[src/rtl/pipelined_addsub.sv]
// Pipelined two's-complement adder/subtractor: one SEG-bit CLA segment per stage, registered outputs.
// Define ADDSUB_SAT_EN to saturate SUM on signed overflow (default build wraps).
module pipelined_addsub #(
    parameter int WIDTH = 16,
    parameter int SEG   = 4
) (
    input  logic             clk,
    input  logic             rst_n,
    input  logic             in_valid,
    output logic             in_ready,
    input  logic [WIDTH-1:0] X,
    input  logic [WIDTH-1:0] Y,
    input  logic [1:0]       op_mode,
    input  logic             cin,
    output logic             out_valid,
    input  logic             out_ready,
    output logic [WIDTH-1:0] SUM,
    output logic             C_out,
    output logic             Overflow,
    output logic             Zero,
    output logic             Negative
);

    localparam int NST  = WIDTH / SEG;
    // Remaining conditioned-Y bits of every stage packed into one triangular vector.
    localparam int YTOT = NST * WIDTH - SEG * ((NST * (NST - 1)) / 2);

    logic             en;
    logic [WIDTH-1:0] acc_s [0:NST];
    logic             c_s   [0:NST];
    logic             v_s   [0:NST];
    logic [YTOT-1:0]  y_s;
    logic             cmsb_s;

    assign en       = !out_valid || out_ready;
    assign in_ready = en;

    assign acc_s[0]        = X;
    assign y_s[WIDTH-1:0]  = Y ^ {WIDTH{op_mode[0]}};
    assign c_s[0]          = op_mode[1] ? (cin ^ op_mode[0]) : op_mode[0];
    assign v_s[0]          = in_valid;

    function automatic logic [SEG:0] cla_seg(input logic [SEG-1:0] a,
                                             input logic [SEG-1:0] b,
                                             input logic           ci);
        logic [SEG-1:0] g;
        logic [SEG-1:0] p;
        logic [SEG:0]   c;
        g    = a & b;
        p    = a ^ b;
        c    = '0;
        c[0] = ci;
        for (int unsigned i = 0; i < SEG; i++) begin
            c[i+1] = g[i] | (p[i] & c[i]);
        end
        return {c[SEG], p ^ c[SEG-1:0]};
    endfunction

    for (genvar k = 0; k < NST; k++) begin : g_st
        localparam int LO = k * SEG;
        localparam int YO = k * WIDTH - SEG * ((k * (k - 1)) / 2);
        localparam int YW = WIDTH - LO;

        logic [SEG-1:0]   seg_a;
        logic [SEG-1:0]   seg_b;
        logic [SEG-1:0]   seg_sum;
        logic             seg_co;
        logic [WIDTH-1:0] acc_nx;
        logic [WIDTH-1:0] acc_q;
        logic             c_q;
        logic             v_q;

        assign seg_a = acc_s[k][LO +: SEG];
        assign seg_b = y_s[YO +: SEG];
        assign {seg_co, seg_sum} = cla_seg(seg_a, seg_b, c_s[k]);

        // Low bits carry finished sum, high bits still hold unprocessed X.
        always_comb begin
            acc_nx             = acc_s[k];
            acc_nx[LO +: SEG]  = seg_sum;
        end

        always_ff @(posedge clk or negedge rst_n) begin
            if (!rst_n) begin
                v_q   <= 1'b0;
                c_q   <= 1'b0;
                acc_q <= '0;
            end else if (en) begin
                v_q   <= v_s[k];
                c_q   <= seg_co;
                acc_q <= acc_nx;
            end
        end

        assign acc_s[k+1] = acc_q;
        assign c_s[k+1]   = c_q;
        assign v_s[k+1]   = v_q;

        if (k < NST - 1) begin : g_yrem
            logic [YW-SEG-1:0] yrem_q;
            always_ff @(posedge clk or negedge rst_n) begin
                if (!rst_n) begin
                    yrem_q <= '0;
                end else if (en) begin
                    yrem_q <= y_s[YO+SEG +: YW-SEG];
                end
            end
            assign y_s[YO+YW +: YW-SEG] = yrem_q;
        end else begin : g_msb
            logic cmsb_q;
            always_ff @(posedge clk or negedge rst_n) begin
                if (!rst_n) begin
                    cmsb_q <= 1'b0;
                end else if (en) begin
                    cmsb_q <= seg_a[SEG-1] ^ seg_b[SEG-1] ^ seg_sum[SEG-1];
                end
            end
            assign cmsb_s = cmsb_q;
        end
    end

    logic             ovf;
    logic [WIDTH-1:0] res;

    assign ovf = cmsb_s ^ c_s[NST];

    always_comb begin
        res = acc_s[NST];
`ifdef ADDSUB_SAT_EN
        // Wrapped MSB is the inverse of the true sign on overflow.
        if (ovf) begin
            res = acc_s[NST][WIDTH-1] ? {1'b0, {(WIDTH-1){1'b1}}}
                                      : {1'b1, {(WIDTH-1){1'b0}}};
        end
`endif
    end

    always_ff @(posedge clk or negedge rst_n) begin
        if (!rst_n) begin
            out_valid <= 1'b0;
            SUM       <= '0;
            C_out     <= 1'b0;
            Overflow  <= 1'b0;
            Zero      <= 1'b0;
            Negative  <= 1'b0;
        end else if (en) begin
            out_valid <= v_s[NST];
            if (v_s[NST]) begin
                SUM      <= res;
                C_out    <= c_s[NST];
                Overflow <= ovf;
                Zero     <= (res == '0);
                Negative <= res[WIDTH-1];
            end
        end
    end

endmodule

[config.mk]
export PLATFORM = asap7
export DESIGN_NAME = pipelined_addsub
export DESIGN_NICKNAME = d
export VERILOG_FILES = /design/src/rtl/pipelined_addsub.sv
export SDC_FILE = /design/constraint.sdc
export NUM_CORES = 1
export LEC_CHECK = 0
export BUFFER_PORTS_ARGS = -buffer_cell BUFx2_ASAP7_75t_R
export CELL_PAD_IN_SITES_DETAIL_PLACEMENT = 0
export CELL_PAD_IN_SITES_GLOBAL_PLACEMENT = 1
export CORE_MARGIN = 2
export CORE_UTILIZATION = 45
export CORNER = TC
export DETAILED_ROUTE_END_ITERATION = 10
export GPL_TIMING_DRIVEN = 0
export PLACE_DENSITY_LB_ADDON = 0.1
export SYNTH_ARGS = -nofsm -noshare
export SYNTH_HDL_FRONTEND = slang
export SYNTH_SLANG_ARGS = --single-unit
[constraint.sdc]
# times in ps, capacitances in fF
create_clock -name clk -period 990 [get_ports clk]
set_clock_uncertainty 15 [all_clocks]
set_input_delay 99 -clock clk [delete_from_list [all_inputs] [get_ports clk]]
set_output_delay 99 -clock clk [all_outputs]
set_load 1 [all_outputs]
# [Word-level counts from Yosys, hierarchy flattened]
# Cells that the tools add are included.
[word_totals] register_bits=118 in_bits=39 wordCells=76
[classes] n_mux=1 bitwise=49 reduce_logical=4
[op_table] cell="4-bit XOR" count=8
[op_table] cell="1-bit AND" count=16
[op_table] cell="4-bit AND" count=4
[op_table] cell="16-bit logical NOT" count=1
[op_table] cell="1-bit bitwise OR" count=16
[op_table] cell="16-bit XOR" count=1
[op_table] cell="1-bit XOR" count=4
[op_table] cell="2-bit AND reduction" count=1
[op_table] cell="1-bit logical NOT" count=1
[op_table] cell="1-bit logical OR" count=1
[op_table] cell="1-bit two-way mux" count=1

# [Depth between registers and ports, before layout]
# Gate-level depths: netlist of run 1.
[depth] word_depth=10 depth_mapped=10 ltp_nobuf=10

# [Worst setup path after synthesis of run 1]
# No wires, ideal clock.
[synth_timing] path_type="input-to-reg" from="in op_mode[0]" to="reg g_st[0].acc_q[3]" t_arrival_ps=357.4 path_slack_ps=598.4 cell_stages=10 path_buffers=2 path_cell_list="BUFx6f > BUFx3 > XNOR2x2 > FAx1 > INVx1 > FAx1 > INVx1 > FAx1 > FAx1 > AO21x1"
[synth_via] elab_chain_len=9 word_cells_on_any_way=12 cone_classes="mux: 1; bitwise: 11"
[synth_rtl] element="start, declared" line="13" text="input logic [1:0] op_mode,"
[synth_rtl] element="16-bit XOR or 1-bit XOR (tied branches)" line="39, 40"
[synth_rtl] element="4-bit XOR or 1-bit two-way mux (tied branches)" line="50, 40"
[synth_rtl] element="1-bit AND" line="54" text="c[i+1] = g[i] | (p[i] & c[i]);"
[synth_rtl] element="1-bit bitwise OR" line="54"
[synth_rtl] element="1-bit AND" line="54"
[synth_rtl] element="1-bit bitwise OR" line="54"
[synth_rtl] element="1-bit AND" line="54"
[synth_rtl] element="1-bit bitwise OR" line="54"
[synth_rtl] element="4-bit XOR *" line="56" text="return {c[SEG], p ^ c[SEG-1:0]};"
[synth_rtl] element="net g_st[0].seg_sum[3]" line="66" text="logic [SEG-1:0] seg_sum;"
[synth_rtl] element="end signal, assigned" line="91" text="acc_q <= acc_nx;"
[synth_rtl] element="end, declared" line="69" text="logic [WIDTH-1:0] acc_q;"
# The timed path passes the listed nets; every way through them passes the cells marked *.
# A chain may end at the register's enable or synchronous reset.

# [Final worst setup path of run 1]
[layout_timing] from="reg out_valid" to="out in_ready"
[layout_via] elab_chain_len=2
[layout_rtl] element="start, declared" line="15" text="output logic out_valid,"
[layout_rtl] element="start signal, assigned" line="147" text="out_valid <= v_s[NST];"
[layout_rtl] element="1-bit logical NOT" line="35" text="assign en = !out_valid || out_ready;"
[layout_rtl] element="1-bit logical OR" line="35"
[layout_rtl] element="end, declared" line="10" text="output logic in_ready,"
# Every way passes these cells.

==> flow_summary.yaml, run 1 <==
timing:
  relSlewSlack_pct: 58.7
  grt_setup_unrepaired: "false"
  finalCritPeriodShare_pct: 39.1
  drv_slew: 0
  hold_viol_final: 0
  setup_violations: 0
  clock.fmax_mhz: 2590
  layout_min_cycle_time_ps: 387
  fin_ws_ps: 603
  hold_ws_ps: 20.4
  worstMarginPinSlew_ps: 132
  setup_tns_ps: 0
clock_network:
  cts_max_path_buffers: 2
  clock_latency_ps: 82
  cts.sinks: 117
  postCtsSetupBuffers: 0
  cts-htree-levels: 4
  cts_tree: "done"
  holdBufCountCts: 0
  cts-root-buf: "BUFx4"
  numCtsBuffers: 17
  post_cts_resized: 0
  clkTransAtPathRegs_ps: 13
detailed_routing:
  drc_errors: 0
  via_count: 4565
  drt_iter0_markers: 127
  viasPerCell: 5.82
  routedWlPerCell_um: 1.74
  wl_mm: 1.37
  ant_nets: 0
  drt_first_pass_iters: 4
synth:
  syn_avg_cell_area_um2: 0.166
  netlist_area_um2: 79.8
  yosysSeqAreaShare_pct: 55.6
  synth.distinct_cells: 22
  ys_seq_elements: 117
  syn_inst: 481
  synth_area_leaders: "DFFASRHQNx1, AOI21x1, AND2x2"
  yosys.area.top_type: "DFFASRHQNx1"
  synth-warning-count: 1
  synth_top_area_share_pct: 55.6
setup_path:
  cpMostUsedCell: "BUFx6f"
  crit_slowest_cell: "DFFASRHQNx1"
  critPathKind: "reg2out"
  slowest_delay_ps: 67
  cp.required_ps: 876
  crit_chain: "NOR2x2 -> INVx2 -> BUFx6f -> BUFx6f -> BUFx2"
  critPathMaxFanout: 10
  r2r_end: "g_st[2].acc_q[11]$_DFFE_PN0P_"
  crit_start: "out_valid$_DFFE_PN0P_"
  r2r_setup_slack_ps: 671
  reg2reg_depth: 9
  crit_end: "in_ready"
  r2r-start: "g_st[1].c_q$_DFFE_PN0P_"
  crit_arrival_ps: 273
  cp-start-kind: "register"
  end_kind: "output pin"
floorplan:
  die_x_um: 17.3
  coreArea_um2: 171
  ios: 61
  row_count: 48
  die-height_um: 17.3
  die-area_um2: 300
  initial_core_util_pct: 46.5
final_layout:
  area_growth_pct: 22.5
  layout.nets: 732
  fin_cells: 785
  antenna_cells: 0
  final_util_pct: 57.0
  layout-drive-gt1-share_pct: 35.0
grt:
  grt_pass1_vias: 4394
  grt_remaining_overflow: 0
  grt_pass1_wl_mm: 2.29
  grt_max_degree: 43
  grtUsageTotal_pct: 5.92
job:
  maxCapViolCount: 0
outcome:
  outcome: "completed"
placement:
  dp_slack_ps: 578
  hpwlAfterDp_mm: 1.07
  port_buffers: 59
  dp.cells: 754
  place.gp.congestion: 0.557
worst_hold_path:
  hold_path_class: "in2async"
power_and_ir_drop:
  cellLeakagePower_nw: 63.4
  power_density_nw_per_um2: 6580
  ir_drop_mv: 1.87
[stage by stage]
stage	power (mW)	area (µm²)
after global placement	0.495	92.0
final	0.644	97.8
after detailed placement	0.499	92.8
after floorplan	0.455	84.9
after CTS	0.649	97.8
after global routing	0.670	97.8
[kinds of logic after synthesis]
| kind of cell | share of synthesized area [%] |
|---|---|
| AOI/OAI and AO/OA | 18.0 |
| DFF | 55.6 |
| other | 0.0548 |
| xor gates and xnor gates | 3.62 |
| and+or+nand+nor | 11.9 |
| buffers and inverters | 6.74 |
| adders and majority gates | 4.09 |
[cell usage after synthesis (all sizes together)]
master,count
AO21,27
BUF,29
DFFASRHQN,117
OA21,38
NAND2,21
INV,60
AO31,1
AOI21,68
OR3,1
FA,16
XNOR2,2
TIEHI,1
AND2,60
AND4,2
AND5,2
NOR2,20
XOR2,16
[cell type report]
class	instances	area, µm²
buffer	29	2.74
fill	930	73.7
multi-input combinational	274	30.0
tie	117	5.12
tap	96	2.80
clock inverter	2	0.146
inverter	60	2.64
timing repair buffer	61	5.07
sequential	117	44.4
clock buffer	29	4.88
[state kept, by name (all words and copies together), names as in the netlist]
name,flops
g_st.c_q,4
out_valid,1
C_out,1
g_st.v_q,4
cmsb_s,1
Overflow,1
g_st.acc_q,64
g_st.g_yrem.yrem_q,24
SUM,16
Zero,1
[cell usage in the layout, fill, tap and decap left out, drive strengths merged]
| master | instances |
|---|---|
| AO31 | 1 |
| BUF | 119 |
| AOI21 | 68 |
| INV | 62 |
| NOR2 | 20 |
| NAND2 | 21 |
| XNOR2 | 2 |
| AND4 | 2 |
| AND5 | 2 |
| OR3 | 1 |
| AND2 | 60 |
| AO21 | 27 |
| FA | 16 |
| TIEHI | 117 |
| OA21 | 38 |
| XOR2 | 16 |
| DFFASRHQN | 117 |
[report_power, final]
part | total, mW | switching, mW | internal [mW]
clock | 0.152 | 0.0538 | 0.0978
sequential | 0.265 | 0.0390 | 0.226
combinational | 0.227 | 0.118 | 0.109
[worst max-delay path: cells and delay by family, from the launching register on]
| family | cells | cell delay [ps] |
|---|---|---|
| buf+inv | 4 | 99 |
| flops | 1 | 67 |
| simple gates | 1 | 21 |
[worst min-delay path by stage]
| stage | to | cells after the start | slack, ps |
|---|---|---|---|
| 3_3_place_gp | g_st[3].acc_q[0]$_DFFE_PN0P_ | 1 | 41 |
| 3_5_place_dp | g_st[1].acc_q[2]$_DFFE_PN0P_ | 1 | 42 |
| 6_report | SUM[9]$_DFFE_PN0P_ | 1 | 20 |
| 5_1_grt | g_st[0].acc_q[12]$_DFFE_PN0P_ | 2 | 16 |
| 4_1_cts | g_st[0].acc_q[12]$_DFFE_PN0P_ | 2 | 19 |
| 2_1_floorplan | g_st[2].v_q$_DFFE_PN0P_ | 1 | 40 |
[metal layers]
layer	global-route usage, %	routed length, µm	vias up
M4	2.58	109	28
M5	2.03	36	0
M1	-	-	1754
M3	11.0	637	187
M2	13.6	582	2596
M6	0	0	0
M7	0	0	-
Note: power is estimated with default switching activity, not from simulation.
==> run 2: changes to the inputs <==
CORE_UTILIZATION = 44   (was 45)
clock period = 350 ps   (was 990 ps; I/O delays follow)
==> run 2 against run 1 <==
Combinational power grew to 3.0 times the previous value. Clock-buffer cell count shrank 4. Setup slack lost 580 ps. Wire length grew 4.8%. Highest routed layer unchanged. Clock power grew to 2.9 times the previous value. Hold slack lost 13 ps.
==> flow_summary.yaml, run 2 (synthesis results as in run 1) <==
final_layout:
  antenna_cells: 0
  final_cell_mix: "BUFx2, DFFASRHQNx1, TIEHIx1, AOI21x1, AND2x2"
  layout.nets: 818
  largest_reg_flops: 64
  layout-drive-gt1-share_pct: 42.2
  final_common_cell: "BUFx2"
  area_growth_pct: 30.9
  fillers: 928
  multiInputGateArea_um2: 30.0
  max_flop_register: "g_st.acc_q"
  largestRegisters: "g_st.acc_q (64), g_st.g_yrem.yrem_q (24), SUM (16)"
  regArea_um2: 44.4
timing:
  setup_tns_ps: 0
  finalCritPeriodShare_pct: 92.4
  setup_violations: 0
  layout_min_cycle_time_ps: 323
  grt_setup_unrepaired: "false"
  clock.fmax_mhz: 3090
  worstMarginPinSlew_ps: 116
  hold_viol_final: 0
  drv_slew: 0
  relSlewSlack_pct: 63.8
  fin_ws_ps: 26.7
clock_network:
  cts-htree-levels: 4
  cts.sinks: 117
  cts_tree: "done"
  holdBufCountCts: 84
  cts_max_path_buffers: 2
  numCtsBuffers: 17
  clkTransAtPathRegs_ps: 13
  postCtsSetupBuffers: 0
  clock_latency_ps: 82
  post_cts_resized: 0
  cts-root-buf: "BUFx4"
detailed_routing:
  viasPerCell: 5.63
  ant_nets: 0
  drc_errors: 0
  wl_mm: 1.43
  drt_first_pass_iters: 2
  via_count: 4915
  drt_iter0_markers: 122
  routedWlPerCell_um: 1.64
job:
  maxCapViolCount: 0
setup_path:
  crit_slowest_cell: "DFFASRHQNx1"
  critPathMaxFanout: 10
  cp-start-kind: "register"
  crit_chain: "NOR2x2 -> INVx2 -> BUFx6f -> BUFx6f -> BUFx2"
  r2r-start: "g_st[1].c_q$_DFFE_PN0P_"
  r2r_setup_slack_ps: 38
  critPathKind: "reg2out"
  end_kind: "output pin"
  reg2reg_depth: 9
  cpMostUsedCell: "BUFx6f"
  r2r_end: "g_st[2].acc_q[11]$_DFFE_PN0P_"
  cp.required_ps: 300
  slowest_delay_ps: 68
  crit_arrival_ps: 273
placement:
  port_buffers: 59
  place.gp.congestion: 0.542
  hpwlAfterDp_mm: 1.09
  dp_slack_ps: 2.10
power_and_ir_drop:
  power_density_nw_per_um2: 17800
  cellLeakagePower_nw: 69.9
  ir_drop_mv: 4.48
floorplan:
  coreArea_um2: 177
  die-height_um: 17.5
  initial_core_util_pct: 45.0
  die-area_um2: 305
  ios: 61
  row_count: 49
  die_x_um: 17.5
grt:
  grt_pass1_vias: 4809
  grt_remaining_overflow: 0
  grt_pass1_wl_mm: 2.41
  grt_max_degree: 44
  grtUsageTotal_pct: 6.14
outcome:
  outcome: "completed"
worst_hold_path:
  hold_path_class: "in2reg"
  hold_end: "Zero$_DFFE_PN0P_"
  min-delay-start: "out_ready"
  hold_depth: 5
[run 2: changes by cell type in the layout (fill, tap and decap cells not counted)]
cell / previous run / this run
BUFx2: 74 / 155
BUFx10: 17 / 19
BUFx8: 5 / 3
INVx3: 2 / 4
INVx4: 0 / 2
BUFx16f: 1 / 2
[run 2: worst max-delay path by stage]
stage                                startpoint                           end  slack, ps  cells after the start
final                     out_valid$_DFFE_PN0P_                      in_ready         27                      5
after global routing      out_valid$_DFFE_PN0P_                      in_ready         11                      5
after CTS                 out_valid$_DFFE_PN0P_                      in_ready         22                      5
after detailed placement             op_mode[0]  g_st[0].acc_q[3]$_DFFE_PN0P_          2                     10
after global placement               op_mode[0]  g_st[0].acc_q[3]$_DFFE_PN0P_          5                     10
after floorplan                      op_mode[0]  g_st[0].acc_q[3]$_DFFE_PN0P_         22                     10
[run 2: worst max-delay path, delay by kind of cell (launching register included)]
kind	cells	cell delay [ps]
simple gates	1	21
flops	1	68
buf+inv	4	98
[run 2: cell type report]
cell class                 count  area share, %
sequential                   117           42.5
multi-input combinational    274           28.8
timing repair buffer         147           11.1
tie                          117           4.90
clock buffer                  25           4.45
tap                           98           2.74
buffer                        29           2.62
inverter                      60           2.53
clock inverter                 6          0.447
[run 2: routing by layer]
layer | vias up | wire length, µm | global-route usage [%]
M2 | 2760 | 581 | 13.9
M5 | 0 | 44 | 1.89
M4 | 46 | 107 | 2.61
M7 | - | 0 | 0
M3 | 184 | 697 | 11.8
M1 | 1925 | - | -
M6 | 0 | 0 | 0
[run 2: power by group]
group	switching (mW)	total, mW	internal, mW	leakage, nW
Clock	0.159	0.434	0.275	7.32
Sequential	0.111	0.751	0.640	21.6
Combinational	0.341	0.675	0.333	41.0
[run 2: per-stage QoR]
step / total power, mW / utilization (%) / instances / area (µm²) / hold WS (ps)
after floorplan: 1.29 / - / 597 / 84.9 / -1.16
after detailed placement: 1.41 / 52.6 / 757 / 93.1 / 29.5
after global placement: 1.40 / 52.0 / 754 / 92.0 / 41.4
after CTS: 1.88 / 58.9 / 872 / 104 / 0.306
after global routing: 1.94 / 59.0 / 873 / 104 / 3.14
final: 1.86 / 59.0 / 873 / 104 / 7.12
==> run 3: changes to the inputs <==
BUFFER_PORTS_ARGS = unset   (was -buffer_cell BUFx2_ASAP7_75t_R)
CORE_MARGIN = 1.2   (was 2)
CORE_UTILIZATION = 45   (was 44)
DONT_BUFFER_PORTS = 1   (was unset)
==> run 3 against run 2 <==
Combinational power fell by 3.1%. Via count fell by 1.5%. Global-route usage rose by 1.4 points. Setup slack improved by 7.7 ps. Sequential power barely moved. Cell count fell by 4.9%. Clock power rose by 5.5%. Non-clock buffer count fell by 41. Total power rose by 0.18%.
==> flow_summary.yaml, run 3 (synthesis results as in run 1) <==
setup_path:
  cp.required_ps: 396
  reg2reg_depth: 9
  r2r_setup_slack_ps: 34
  critPathKind: "reg2reg"
  end_kind: "register"
  critPathMaxFanout: 2
  r2r_end: "g_st[2].acc_q[11]$_DFFE_PN0P_"
  r2r-start: "g_st[1].c_q$_DFFE_PN0P_"
  crit_arrival_ps: 361
  cp-start-kind: "register"
final_layout:
  fin_cells: 830
  area_growth_pct: 26.6
  largestRegisters: "g_st.acc_q (64), g_st.g_yrem.yrem_q (24), SUM (16)"
  layout.nets: 777
  largest_reg_flops: 64
  fillers: 902
  final_common_cell: "BUFx2"
  layout-drive-gt1-share_pct: 39.0
  max_flop_register: "g_st.acc_q"
  final_cell_mix: "BUFx2, DFFASRHQNx1, TIEHIx1, AOI21x1, AND2x2"
  final_util_pct: 58.9
  antenna_cells: 0
  fin_area_um2: 101
power_and_ir_drop:
  power_density_nw_per_um2: 18400
  cellLeakagePower_nw: 66.0
  ir_drop_mv: 4.42
grt:
  grtUsageTotal_pct: 7.53
  grt_pass1_vias: 4803
  grt_pass1_wl_mm: 2.38
  grt_max_degree: 118
  grt_remaining_overflow: 0
clock_network:
  cts.sinks: 117
  cts_tree: "done"
  cts-root-buf: "BUFx4"
  cts-htree-levels: 4
  cts_max_path_buffers: 2
  numCtsBuffers: 17
  clock_latency_ps: 82
  clkTransAtPathRegs_ps: 13
placement:
  placed_cell_area_um2: 87.7
  port_buffers: 0
  place.gp.congestion: 0.533
  hpwlAfterDp_um: 979
  dp.cells: 693
detailed_routing:
  via_count: 4839
  drt_iter0_markers: 81
  ant_nets: 0
  routedWlPerCell_um: 1.70
  wl_mm: 1.41
  viasPerCell: 5.83
  drc_errors: 0
  drt_first_pass_iters: 3
timing:
  hold_viol_final: 0
  setup_violations: 0
  clock.fmax_mhz: 3170
  worstMarginPinSlew_ps: 211
  finalCritPeriodShare_pct: 90.2
  drv_slew: 0
  layout_min_cycle_time_ps: 316
  setup_tns_ps: 0
  hold_ws_ps: 1.56
  relSlewSlack_pct: 34.1
  grt_setup_unrepaired: "false"
floorplan:
  die-area_um2: 247
  ios: 61
  initial_core_util_pct: 46.5
  coreArea_um2: 171
  die-height_um: 15.7
  row_count: 48
  die_x_um: 15.7
job:
  maxCapViolCount: 0
worst_hold_path:
  hold_path_class: "in2async"
outcome:
  outcome: "completed"
==> run 3: cell types whose count changed in the layout (fill, tap and decap cells not counted), sizes merged <==
| cell | delta |
|---|---|
| INV | -6 |
| BUF | -35 |
==> run 3: metal layers <==
layer | track usage [%] | up-vias | wire length (µm)
M1 | - | 1844 | -
M2 | 17.5 | 2739 | 573
M3 | 14.6 | 228 | 691
M4 | 2.73 | 28 | 115
M5 | 2.29 | 0 | 32
M6 | 0 | 0 | 0
M7 | 0 | - | 0
==> run 3: cell type report <==
| class | count | area [µm²] | area share [%] |
|---|---|---|---|
| Tie cell | 117 | 5.12 | 5.06 |
| Tap cell | 96 | 2.80 | 2.77 |
| Multi-Input combinational cell | 274 | 30.0 | 29.7 |
| Inverter | 60 | 2.64 | 2.61 |
| Clock buffer | 31 | 5.42 | 5.37 |
| Sequential cell | 117 | 44.4 | 43.9 |
| Timing Repair Buffer | 106 | 7.93 | 7.85 |
| Buffer | 29 | 2.74 | 2.71 |
==> run 3: critical path, cell delays in order, from the launching register on <==
cell	delay (ps)
DFFASRHQNx1	54
INVx1	18
FAx1	26
INVx1	19
FAx1	24
INVx1	19
FAx1	24
INVx1	18
FAx1	60
AOI21x1	17
==> run 3: how the worst max path moves through the flow <==
stage	startpoint	endpoint	slack (ps)	cells past startpoint
after floorplan	op_mode[0]	g_st[0].acc_q[3]$_DFFE_PN0P_	22	10
after global placement	op_mode[0]	g_st[0].acc_q[3]$_DFFE_PN0P_	10	10
after detailed placement	op_mode[0]	g_st[0].acc_q[3]$_DFFE_PN0P_	5	10
after CTS	g_st[1].c_q$_DFFE_PN0P_	g_st[2].acc_q[11]$_DFFE_PN0P_	30	9
after global routing	g_st[1].c_q$_DFFE_PN0P_	g_st[2].acc_q[11]$_DFFE_PN0P_	10	9
final	g_st[1].c_q$_DFFE_PN0P_	g_st[2].acc_q[11]$_DFFE_PN0P_	34	9
==> run 3: per-stage QoR <==
step | setup slack, ps | total power, mW
global route | 9.77 | 1.94
CTS | 29.5 | 1.87
detailed placement | 5.24 | 1.36
floorplan | 22.4 | 1.29
global placement | 9.55 | 1.35
finish | 34.3 | 1.86
==> run 3: report_power, final <==
group	total, mW	internal (mW)	switching (mW)
Combinational	0.654	0.315	0.339
Sequential	0.752	0.641	0.112
Clock	0.458	0.307	0.150
Total	1.86	1.26	0.600
==> run 3: what timing repair did <==
action | 4_1_cts | 5_1_grt
hold endpoints to repair | 157 | 0
hold buffers | 106 | 0
setup buffers | 0 | 0
